<file path="src/rtl/ev22_regfile_2r1w_if.sv">
`default_nettype none
// +--------------------------------------------------------------------------+
// | ev22_regfile_2r1w_if : bus bundle for the EV22 2-read/1-write regfile    |
// | Rev 1.0 - initial release                                                |
// +--------------------------------------------------------------------------+
interface ev22_regfile_2r1w_if #(
   parameter int DATA_W = 16,
   parameter int ADDR_W = 6
);
   logic [DATA_W-1:0] pi0;
   logic [DATA_W-1:0] pi1;
   logic              wr_en;
   logic [ADDR_W-1:0] wr_addr;
   logic [DATA_W-1:0] wr_data;
   logic              rd_en;
   logic [ADDR_W-1:0] sel_a;
   logic [ADDR_W-1:0] sel_b;
   logic [DATA_W-1:0] data_a;
   logic [DATA_W-1:0] data_b;
   logic              rd_valid;
   logic [DATA_W-1:0] wreg;
   logic              clr_req;
   logic              busy;
   logic              err_clr;
   logic              addr_err;

   modport master (
      output pi0, pi1, wr_en, wr_addr, wr_data, rd_en, sel_a, sel_b, clr_req, err_clr,
      input  data_a, data_b, rd_valid, wreg, busy, addr_err
   );

   modport slave (
      input  pi0, pi1, wr_en, wr_addr, wr_data, rd_en, sel_a, sel_b, clr_req, err_clr,
      output data_a, data_b, rd_valid, wreg, busy, addr_err
   );
endinterface
`default_nettype wire

</file>
<file path="src/rtl/ev22_regfile_2r1w.sv">
`default_nettype none
// +--------------------------------------------------------------------------+
// | ev22_regfile_2r1w : EV22 register file, 2 registered reads, 1 write,     |
// | sequential clear engine, sticky address-error flag.                      |
// | Optional: REGFILE_BYPASS_EN enables same-edge write-through forwarding.  |
// | Rev 1.0 - initial release                                                |
// +--------------------------------------------------------------------------+
module ev22_regfile_2r1w #(
   parameter int DATA_W    = 16,
   parameter int ADDR_W    = 6,
   parameter int NUM_GPR   = 28,
   parameter int PI0_ADDR  = 28,
   parameter int PI1_ADDR  = 29,
   parameter int R32_ADDR  = 32,
   parameter int R33_ADDR  = 33,
   parameter int WREG_ADDR = 34
) (
   input  logic                clk,
   input  logic                reset,
   ev22_regfile_2r1w_if.slave  bus
);

   localparam int CNT_W = (NUM_GPR > 1) ? $clog2(NUM_GPR) : 1;
   localparam logic [CNT_W-1:0] c_last_cnt = CNT_W'(NUM_GPR - 1);

   typedef enum logic [0:0] {
      ST_IDLE  = 1'b0,
      ST_CLEAR = 1'b1
   } state_t;

   logic [DATA_W-1:0] r_gpr [NUM_GPR];
   logic [DATA_W-1:0] r_r32;
   logic [DATA_W-1:0] r_r33;
   logic [DATA_W-1:0] r_wreg;
   logic [DATA_W-1:0] r_data_a;
   logic [DATA_W-1:0] r_data_b;
   logic              r_rd_valid;
   logic              r_addr_err;
   logic              r_busy;
   state_t            r_state;
   logic [CNT_W-1:0]  r_cnt;

   logic              w_wr_legal;
   logic              w_wr_do;
   logic              w_wr_err;
   logic              w_err_set;
   logic [DATA_W-1:0] w_val_a;
   logic [DATA_W-1:0] w_val_b;
   logic              w_ok_a;
   logic              w_ok_b;

   assign w_wr_legal = (bus.wr_addr < ADDR_W'(NUM_GPR))       ||
                       (bus.wr_addr == ADDR_W'(R32_ADDR))     ||
                       (bus.wr_addr == ADDR_W'(R33_ADDR))     ||
                       (bus.wr_addr == ADDR_W'(WREG_ADDR));
   // Writes during a clear are swallowed without flagging an error.
   assign w_wr_do   = bus.wr_en & ~r_busy &  w_wr_legal;
   assign w_wr_err  = bus.wr_en & ~r_busy & ~w_wr_legal;
   assign w_err_set = w_wr_err | (bus.rd_en & (~w_ok_a | ~w_ok_b));

   always_comb begin
      w_val_a = '0;
      w_val_b = '0;
      w_ok_a  = 1'b0;
      w_ok_b  = 1'b0;
      for (int i = 0; i < NUM_GPR; i++) begin
         if (bus.sel_a == ADDR_W'(i)) begin
            w_val_a = r_gpr[i];
            w_ok_a  = 1'b1;
         end
         if (bus.sel_b == ADDR_W'(i)) begin
            w_val_b = r_gpr[i];
            w_ok_b  = 1'b1;
         end
      end
      if (bus.sel_a == ADDR_W'(PI0_ADDR)) begin w_val_a = bus.pi0; w_ok_a = 1'b1; end
      if (bus.sel_a == ADDR_W'(PI1_ADDR)) begin w_val_a = bus.pi1; w_ok_a = 1'b1; end
      if (bus.sel_a == ADDR_W'(R32_ADDR)) begin w_val_a = r_r32;   w_ok_a = 1'b1; end
      if (bus.sel_a == ADDR_W'(R33_ADDR)) begin w_val_a = r_r33;   w_ok_a = 1'b1; end
      if (bus.sel_b == ADDR_W'(PI0_ADDR)) begin w_val_b = bus.pi0; w_ok_b = 1'b1; end
      if (bus.sel_b == ADDR_W'(PI1_ADDR)) begin w_val_b = bus.pi1; w_ok_b = 1'b1; end
      if (bus.sel_b == ADDR_W'(R32_ADDR)) begin w_val_b = r_r32;   w_ok_b = 1'b1; end
      if (bus.sel_b == ADDR_W'(R33_ADDR)) begin w_val_b = r_r33;   w_ok_b = 1'b1; end
      if (bus.sel_b == ADDR_W'(WREG_ADDR)) begin w_val_b = r_wreg; w_ok_b = 1'b1; end
`ifdef REGFILE_BYPASS_EN
      if (w_wr_do && w_ok_a && (bus.wr_addr == bus.sel_a)) w_val_a = bus.wr_data;
      if (w_wr_do && w_ok_b && (bus.wr_addr == bus.sel_b)) w_val_b = bus.wr_data;
`endif
   end

   always_ff @(posedge clk or posedge reset) begin
      if (reset) begin
         r_state <= ST_IDLE;
         r_cnt   <= '0;
         r_busy  <= 1'b0;
      end else begin
         case (r_state)
            ST_IDLE: begin
               if (bus.clr_req) begin
                  r_state <= ST_CLEAR;
                  r_cnt   <= '0;
                  r_busy  <= 1'b1;
               end
            end
            ST_CLEAR: begin
               if (r_cnt == c_last_cnt) begin
                  r_state <= ST_IDLE;
                  r_cnt   <= '0;
                  r_busy  <= 1'b0;
               end else begin
                  r_cnt <= r_cnt + 1'b1;
               end
            end
            default: begin
               r_state <= ST_IDLE;
               r_cnt   <= '0;
               r_busy  <= 1'b0;
            end
         endcase
      end
   end

   always_ff @(posedge clk or posedge reset) begin
      if (reset) begin
         for (int i = 0; i < NUM_GPR; i++) r_gpr[i] <= '0;
         r_r32  <= '0;
         r_r33  <= '0;
         r_wreg <= '0;
      end else begin
         for (int i = 0; i < NUM_GPR; i++) begin
            if (w_wr_do && (bus.wr_addr == ADDR_W'(i))) r_gpr[i] <= bus.wr_data;
            if ((r_state == ST_CLEAR) && (r_cnt == CNT_W'(i))) r_gpr[i] <= '0;
         end
         if (w_wr_do && (bus.wr_addr == ADDR_W'(R32_ADDR)))  r_r32  <= bus.wr_data;
         if (w_wr_do && (bus.wr_addr == ADDR_W'(R33_ADDR)))  r_r33  <= bus.wr_data;
         if (w_wr_do && (bus.wr_addr == ADDR_W'(WREG_ADDR))) r_wreg <= bus.wr_data;
         if ((r_state == ST_CLEAR) && (r_cnt == c_last_cnt)) begin
            r_r32  <= '0;
            r_r33  <= '0;
            r_wreg <= '0;
         end
      end
   end

   always_ff @(posedge clk or posedge reset) begin
      if (reset) begin
         r_data_a   <= '0;
         r_data_b   <= '0;
         r_rd_valid <= 1'b0;
         r_addr_err <= 1'b0;
      end else begin
         if (bus.rd_en) begin
            r_data_a <= w_val_a;
            r_data_b <= w_val_b;
         end
         r_rd_valid <= bus.rd_en;
         // A new error in the same cycle as err_clr keeps the flag set.
         r_addr_err <= w_err_set | (r_addr_err & ~bus.err_clr);
      end
   end

   assign bus.data_a   = r_data_a;
   assign bus.data_b   = r_data_b;
   assign bus.rd_valid = r_rd_valid;
   assign bus.wreg     = r_wreg;
   assign bus.busy     = r_busy;
   assign bus.addr_err = r_addr_err;

endmodule
`default_nettype wire

</file>
<file path="src/flat_wrapper.sv">
// flat-port wrapper written by rule: the top's interface ports become plain ports
module ev22_regfile_2r1w_flat 
#(
   parameter int DATA_W    = 16,
   parameter int ADDR_W    = 6,
   parameter int NUM_GPR   = 28,
   parameter int PI0_ADDR  = 28,
   parameter int PI1_ADDR  = 29,
   parameter int R32_ADDR  = 32,
   parameter int R33_ADDR  = 33,
   parameter int WREG_ADDR = 34
)
  (clk, reset, bus_pi0, bus_pi1, bus_wr_en, bus_wr_addr, bus_wr_data, bus_rd_en, bus_sel_a, bus_sel_b, bus_clr_req, bus_err_clr, bus_data_a, bus_data_b, bus_rd_valid, bus_wreg, bus_busy, bus_addr_err);
  ev22_regfile_2r1w_if #(.DATA_W(DATA_W), .ADDR_W(ADDR_W)) bus_i ();
  input  logic clk;
  input  logic reset;
  input wire logic [$bits(bus_i.pi0)-1:0] bus_pi0;
  input wire logic [$bits(bus_i.pi1)-1:0] bus_pi1;
  input wire logic [$bits(bus_i.wr_en)-1:0] bus_wr_en;
  input wire logic [$bits(bus_i.wr_addr)-1:0] bus_wr_addr;
  input wire logic [$bits(bus_i.wr_data)-1:0] bus_wr_data;
  input wire logic [$bits(bus_i.rd_en)-1:0] bus_rd_en;
  input wire logic [$bits(bus_i.sel_a)-1:0] bus_sel_a;
  input wire logic [$bits(bus_i.sel_b)-1:0] bus_sel_b;
  input wire logic [$bits(bus_i.clr_req)-1:0] bus_clr_req;
  input wire logic [$bits(bus_i.err_clr)-1:0] bus_err_clr;
  output wire logic [$bits(bus_i.data_a)-1:0] bus_data_a;
  output wire logic [$bits(bus_i.data_b)-1:0] bus_data_b;
  output wire logic [$bits(bus_i.rd_valid)-1:0] bus_rd_valid;
  output wire logic [$bits(bus_i.wreg)-1:0] bus_wreg;
  output wire logic [$bits(bus_i.busy)-1:0] bus_busy;
  output wire logic [$bits(bus_i.addr_err)-1:0] bus_addr_err;
  assign bus_i.pi0 = bus_pi0;
  assign bus_i.pi1 = bus_pi1;
  assign bus_i.wr_en = bus_wr_en;
  assign bus_i.wr_addr = bus_wr_addr;
  assign bus_i.wr_data = bus_wr_data;
  assign bus_i.rd_en = bus_rd_en;
  assign bus_i.sel_a = bus_sel_a;
  assign bus_i.sel_b = bus_sel_b;
  assign bus_i.clr_req = bus_clr_req;
  assign bus_i.err_clr = bus_err_clr;
  assign bus_data_a = bus_i.data_a;
  assign bus_data_b = bus_i.data_b;
  assign bus_rd_valid = bus_i.rd_valid;
  assign bus_wreg = bus_i.wreg;
  assign bus_busy = bus_i.busy;
  assign bus_addr_err = bus_i.addr_err;
  ev22_regfile_2r1w #(.DATA_W(DATA_W), .ADDR_W(ADDR_W), .NUM_GPR(NUM_GPR), .PI0_ADDR(PI0_ADDR), .PI1_ADDR(PI1_ADDR), .R32_ADDR(R32_ADDR), .R33_ADDR(R33_ADDR), .WREG_ADDR(WREG_ADDR)) u_core (.clk(clk), .reset(reset), .bus(bus_i));
endmodule
</file>
<file path="config.mk">
export PLATFORM = asap7
export DESIGN_NAME = ev22_regfile_2r1w_flat
export DESIGN_NICKNAME = d
export VERILOG_FILES = /design/src/rtl/ev22_regfile_2r1w_if.sv /design/src/rtl/ev22_regfile_2r1w.sv /design/src/flat_wrapper.sv
export SDC_FILE = /design/constraint.sdc
export NUM_CORES = 2
export LEC_CHECK = 0
export BUFFER_PORTS_ARGS = -buffer_cell BUFx2_ASAP7_75t_R
export CORE_MARGIN = 2.5
export CORE_UTILIZATION = 40
export CORNER = BC
export CTS_BUF_LIST = BUFx4_ASAP7_75t_R BUFx8_ASAP7_75t_R
export DETAILED_ROUTE_END_ITERATION = 16
export GPL_TIMING_DRIVEN = 0
export SLEW_MARGIN = 0
export SYNTH_ARGS = -nofsm -noshare
export SYNTH_HDL_FRONTEND = slang
export SYNTH_SLANG_ARGS = --single-unit
export TNS_END_PERCENT = 50
</file>
<file path="constraint.sdc">
# times in ps, capacitances in fF
create_clock -name clk -period 1440 [get_ports clk]
set_clock_uncertainty 15 [all_clocks]
set_input_delay 144 -clock clk [delete_from_list [all_inputs] [get_ports clk]]
set_output_delay 144 -clock clk [all_outputs]
set_load 2 [all_outputs]
</file>
==> results.rst <==
.. list-table::
   :header-rows: 1

   * - Metric
     - Value
   * - Maximum number of pins on one net before global-route repair
     - 63
   * - Ys async rst share
     - 100%
   * - Total Wirelength
     - 18,800 microns
   * - Post-synthesis instance total
     - slightly below 3,000
   * - Cell variety after synth
     - 44
   * - Wire length of the first global-routing pass
     - ~25,000 microns
   * - Critical path data arrival time
     - ~420 ps
   * - Share of power burned in the clock network
     - 34.5%
   * - Setup bufs post-CTS
     - 0
   * - Placed instance count
     - around 3,900
   * - Number of DRC markers in iteration 0
     - 1,425
   * - Vias in the first global route
     - 31,600
   * - DIE AREA
     - approximately 1500 sq um
   * - Cts bufs inserted
     - 68
   * - Proportion of synthesized chip area in sequential cells
     - 45.6%
   * - Unrepaired setup endpoints after global routing
     - false
   * - Logic pwr share
     - 23.6%
   * - Minimum hold slack
     - 23.6 ps
   * - M2 routing resource usage after global routing
     - 33.1%
   * - Width of the die
     - 38.4 microns
   * - Number of synthesis warnings
     - 1
   * - Count of nets left with antenna violations after detail routing
     - 0
   * - Worst IR Drop VDD
     - 0.981 mV
   * - Inserted Diodes
     - 0
   * - Top-level port count
     - 123
   * - Areal power density over the cells
     - 3010 nW/um^2
   * - Synthesized area per cell
     - between 0.15 and 0.2 sq um
   * - Startpoint of the worst-slack reg-to-reg timing path
     - u_core.r_cnt[0]$_DFFE_PP0P_
   * - Startpoint kind of the worst setup timing path
     - primary input
   * - Endpoint of the worst hold path
     - u_core.bus.data_b[15]$_DFFE_PP0P_
   * - Net Sw Power
     - 544 uW
   * - Starting utilization of the core area
     - roughly two fifths
   * - Routability congestion estimate from global placement
     - 0.677
   * - Overflow left after global routing
     - 0
   * - Overall via count from detail_route
     - 40,300
   * - Slack of the worst reg-to-reg path
     - 1155 ps
   * - Flip-flop cell with the highest count after synthesis
     - DFFASRHQNx1_ASAP7_75t_R
   * - Result of the run
     - completed
   * - Worst skew pair latency
     - roughly 73 ps
   * - Hold Path Origin
     - u_core.bus.data_b[15]$_DFFE_PP0P_
   * - Placed wire-length estimate after detailed placement
     - 14,300 microns
   * - Final min period
     - 381 ps
   * - Overall global routing resource usage
     - 14.5%
   * - Cell at the root of the clock tree
     - BUFx8_ASAP7_75t_R
   * - Share of power burned in registers
     - a little over two fifths
   * - FMAX
     - between 2000 and 3000 MHz
   * - Die outline height
     - 38.4 microns
   * - Number of endpoints with negative hold slack in the final report
     - 0
   * - Vias per Instance
     - roughly 9.9
   * - Most heavily used metal layer in global routing
     - M2
   * - Cell area after synthesis
     - 447 sq um
   * - Final cycle utilization of the critical path
     - 26.4%
   * - Clock-pin slew on the worst setup and hold paths
     - 12 ps
   * - Leakage power figure
     - 0.247 uW
   * - Register bit count reported by yosys
     - 537
   * - Final core utilization
     - 45.9%
   * - Endpoint of the most critical register-to-register path
     - u_core.r_gpr[64]$_DFFE_PP0P_
   * - Synthesis-to-layout area growth
     - 13.9%
   * - Total iterations of the first detailed-routing run
     - 8
   * - Logic depth of the worst register-to-register path
     - 9
   * - Critical Path End Type
     - flip-flop
   * - GR Layer Usage M4
     - 6.64%
   * - Port Buffer Count
     - 113
   * - Number of standard cells in the final layout excluding fillers
     - 4,058
   * - Final slew viol count
     - 0
   * - CTS hold repair buffers
     - 0
   * - Cell-internal power
     - between 900 and 1000 uW
   * - Least-Margin Pin Slew
     - 140 ps
   * - Clock tree from TritonCTS
     - done
   * - Max-cap viol count
     - 0
   * - Setup violators final
     - 0
   * - Number of nets at the end of the flow
     - 3,772
   * - Proportion of layout cells with a drive suffix above 1
     - 30.3%
   * - CTS-repair resized insts
     - 0
   * - Hold Path Cell Cnt
     - 1
   * - CORE AREA
     - 1110 sq um
   * - Maximum level of the CTS H-tree
     - 3
   * - Largest buffer count on any clock path
     - 3
   * - Rel. slew slack
     - 56.3%
   * - Type of the tightest min-delay check
     - flip-flop to flip-flop
   * - Number of clock sinks
     - 537
   * - Switching part of the total power
     - 35.5%
   * - Critical Path RT
     - 1481 ps
   * - Crit Path Category
     - primary input to flip-flop
   * - Fraction of M3 tracks used by global routing
     - between 20% and 30%
   * - Average wire per standard cell
     - between 4 and 5 microns
   * - DRC viols
     - 0
   * - Std cell rows
     - 123
   * - Maximum fanout encountered on the critical timing path
     - 10
[worst max-delay path, cell delays in order]
cell and delay (ps):
BUFx2_ASAP7_75t_R 15, BUFx3_ASAP7_75t_R 20, OR4x1_ASAP7_75t_R 50, OR2x2_ASAP7_75t_R 40
BUFx2_ASAP7_75t_R 32, OA22x2_ASAP7_75t_R 27, AO31x2_ASAP7_75t_R 15, AO32x1_ASAP7_75t_R 25
AO21x1_ASAP7_75t_R 24, AOI22x1_ASAP7_75t_R 13
[flip-flops by register name (all words and copies together), names as in the netlist]
name	flops
u_core.bus.rd_valid	1
u_core.bus.wreg	16
u_core.bus.data_b	16
u_core.bus.addr_err	1
u_core.r_cnt	5
u_core.r_r33	16
u_core.bus.data_a	16
u_core.r_r32	16
u_core.bus.busy	1
u_core.r_state	1
u_core.r_gpr	448
[cell usage in the layout, fill, tap and decap left out, types with 52 or more instances in the layout]
cell	n
AND4x1_ASAP7_75t_R	59
AO22x1_ASAP7_75t_R	425
BUFx2_ASAP7_75t_R	336
BUFx8_ASAP7_75t_R	90
DFFASRHQNx1_ASAP7_75t_R	537
INVx1_ASAP7_75t_R	511
NAND2x1_ASAP7_75t_R	111
OA211x2_ASAP7_75t_R	157
OA21x2_ASAP7_75t_R	92
OA22x2_ASAP7_75t_R	220
OR3x1_ASAP7_75t_R	52
TIEHIx1_ASAP7_75t_R	537
[cell usage after synthesis, types with 29 or more instances]
master                     n  area [sq um]
DFFASRHQNx1_ASAP7_75t_R  537           204
INVx1_ASAP7_75t_R        512          22.4
AO22x1_ASAP7_75t_R       425          55.8
BUFx2_ASAP7_75t_R        223          16.3
OA22x2_ASAP7_75t_R       220          32.1
OA211x2_ASAP7_75t_R      157          18.3
NAND2x1_ASAP7_75t_R      111          9.71
OA21x2_ASAP7_75t_R        92          9.39
AND4x1_ASAP7_75t_R        59          6.02
OR3x1_ASAP7_75t_R         52          4.55
NOR2x1_ASAP7_75t_R        49          4.29
OR2x2_ASAP7_75t_R         49          4.29
AO21x1_ASAP7_75t_R        46          4.02
OR4x1_ASAP7_75t_R         46          4.69
OA222x2_ASAP7_75t_R       40          7.00
OA33x2_ASAP7_75t_R        40          5.83
AOI22x1_ASAP7_75t_R       36          5.25
AO32x1_ASAP7_75t_R        29          3.38
[power by group through the flow]
stage / logic, uW / clock network (uW) / registers (uW)
3_5_place_dp: 354 / 0 / 646
5_1_grt: 373 / 545 / 645
4_1_cts: 354 / 525 / 638
3_3_place_gp: 346 / 0 / 658
6_report: 361 / 528 / 643
2_1_floorplan: 281 / 0 / 619
[kinds of logic (layout without fill, tap and decap cells)]
logic type | count (synthesis) | count (layout) | share of synthesized area [%]
compound gates | 1194 | 1194 | 35.1
xor+xnor | 1 | 1 | 0.0359
other cells | 1 | 537 | 0.00979
buf+inv | 773 | 1016 | 9.46
flops | 537 | 537 | 45.6
simple gates | 465 | 465 | 9.83
[per-stage QoR]
stage / setup slack [ps] / TNS (ps) / instance area (sq um) / total power (uW)
finish: 1059 / 0 / 509 / 1530
detailed placement: 1004 / 0 / 491 / 999
CTS: 1081 / 0 / 509 / 1520
global placement: -132 / -30066 / 487 / 1000
floorplan: 247 / 0 / 470 / 900
global route: 1069 / 0 / 509 / 1560
[worst max-delay path by stage]
| stage | startpoint | endpoint |
|---|---|---|
| finish | bus_sel_b[4] | u_core.bus.data_b[8]$_DFFE_PP0P_ |
| detailed placement | bus_sel_b[4] | u_core.bus.data_b[6]$_DFFE_PP0P_ |
| global route | bus_sel_b[4] | u_core.bus.data_b[8]$_DFFE_PP0P_ |
| global placement | reset | u_core.bus.wreg[11]$_DFFE_PP0P_ |
| floorplan | reset | u_core.bus.addr_err$_DFF_PP0_ |
| CTS | bus_sel_b[4] | u_core.bus.data_b[6]$_DFFE_PP0P_ |
[metal layers]
metal  part of all wire [%]  up-vias  wire [microns]
M1                        -    12000               -
M2                       32    22900            5970
M3                       46     4841            8600
M4                       18      589            3400
M5                      4.2       41             782
M6                     0.31        0              58
M7                        0        -               0
[final cells by class]
type,instances,area [sq um]
buffer,257,19.6
tie,537,23.5
multi-input combinational,1660,201
fill,5825,599
timing repair buffer,123,11.4
clock inverter,16,1.28
sequential,537,204
clock buffer,104,17.1
tap,308,8.98
inverter,516,22.7
(Power assumes the default switching activity.)
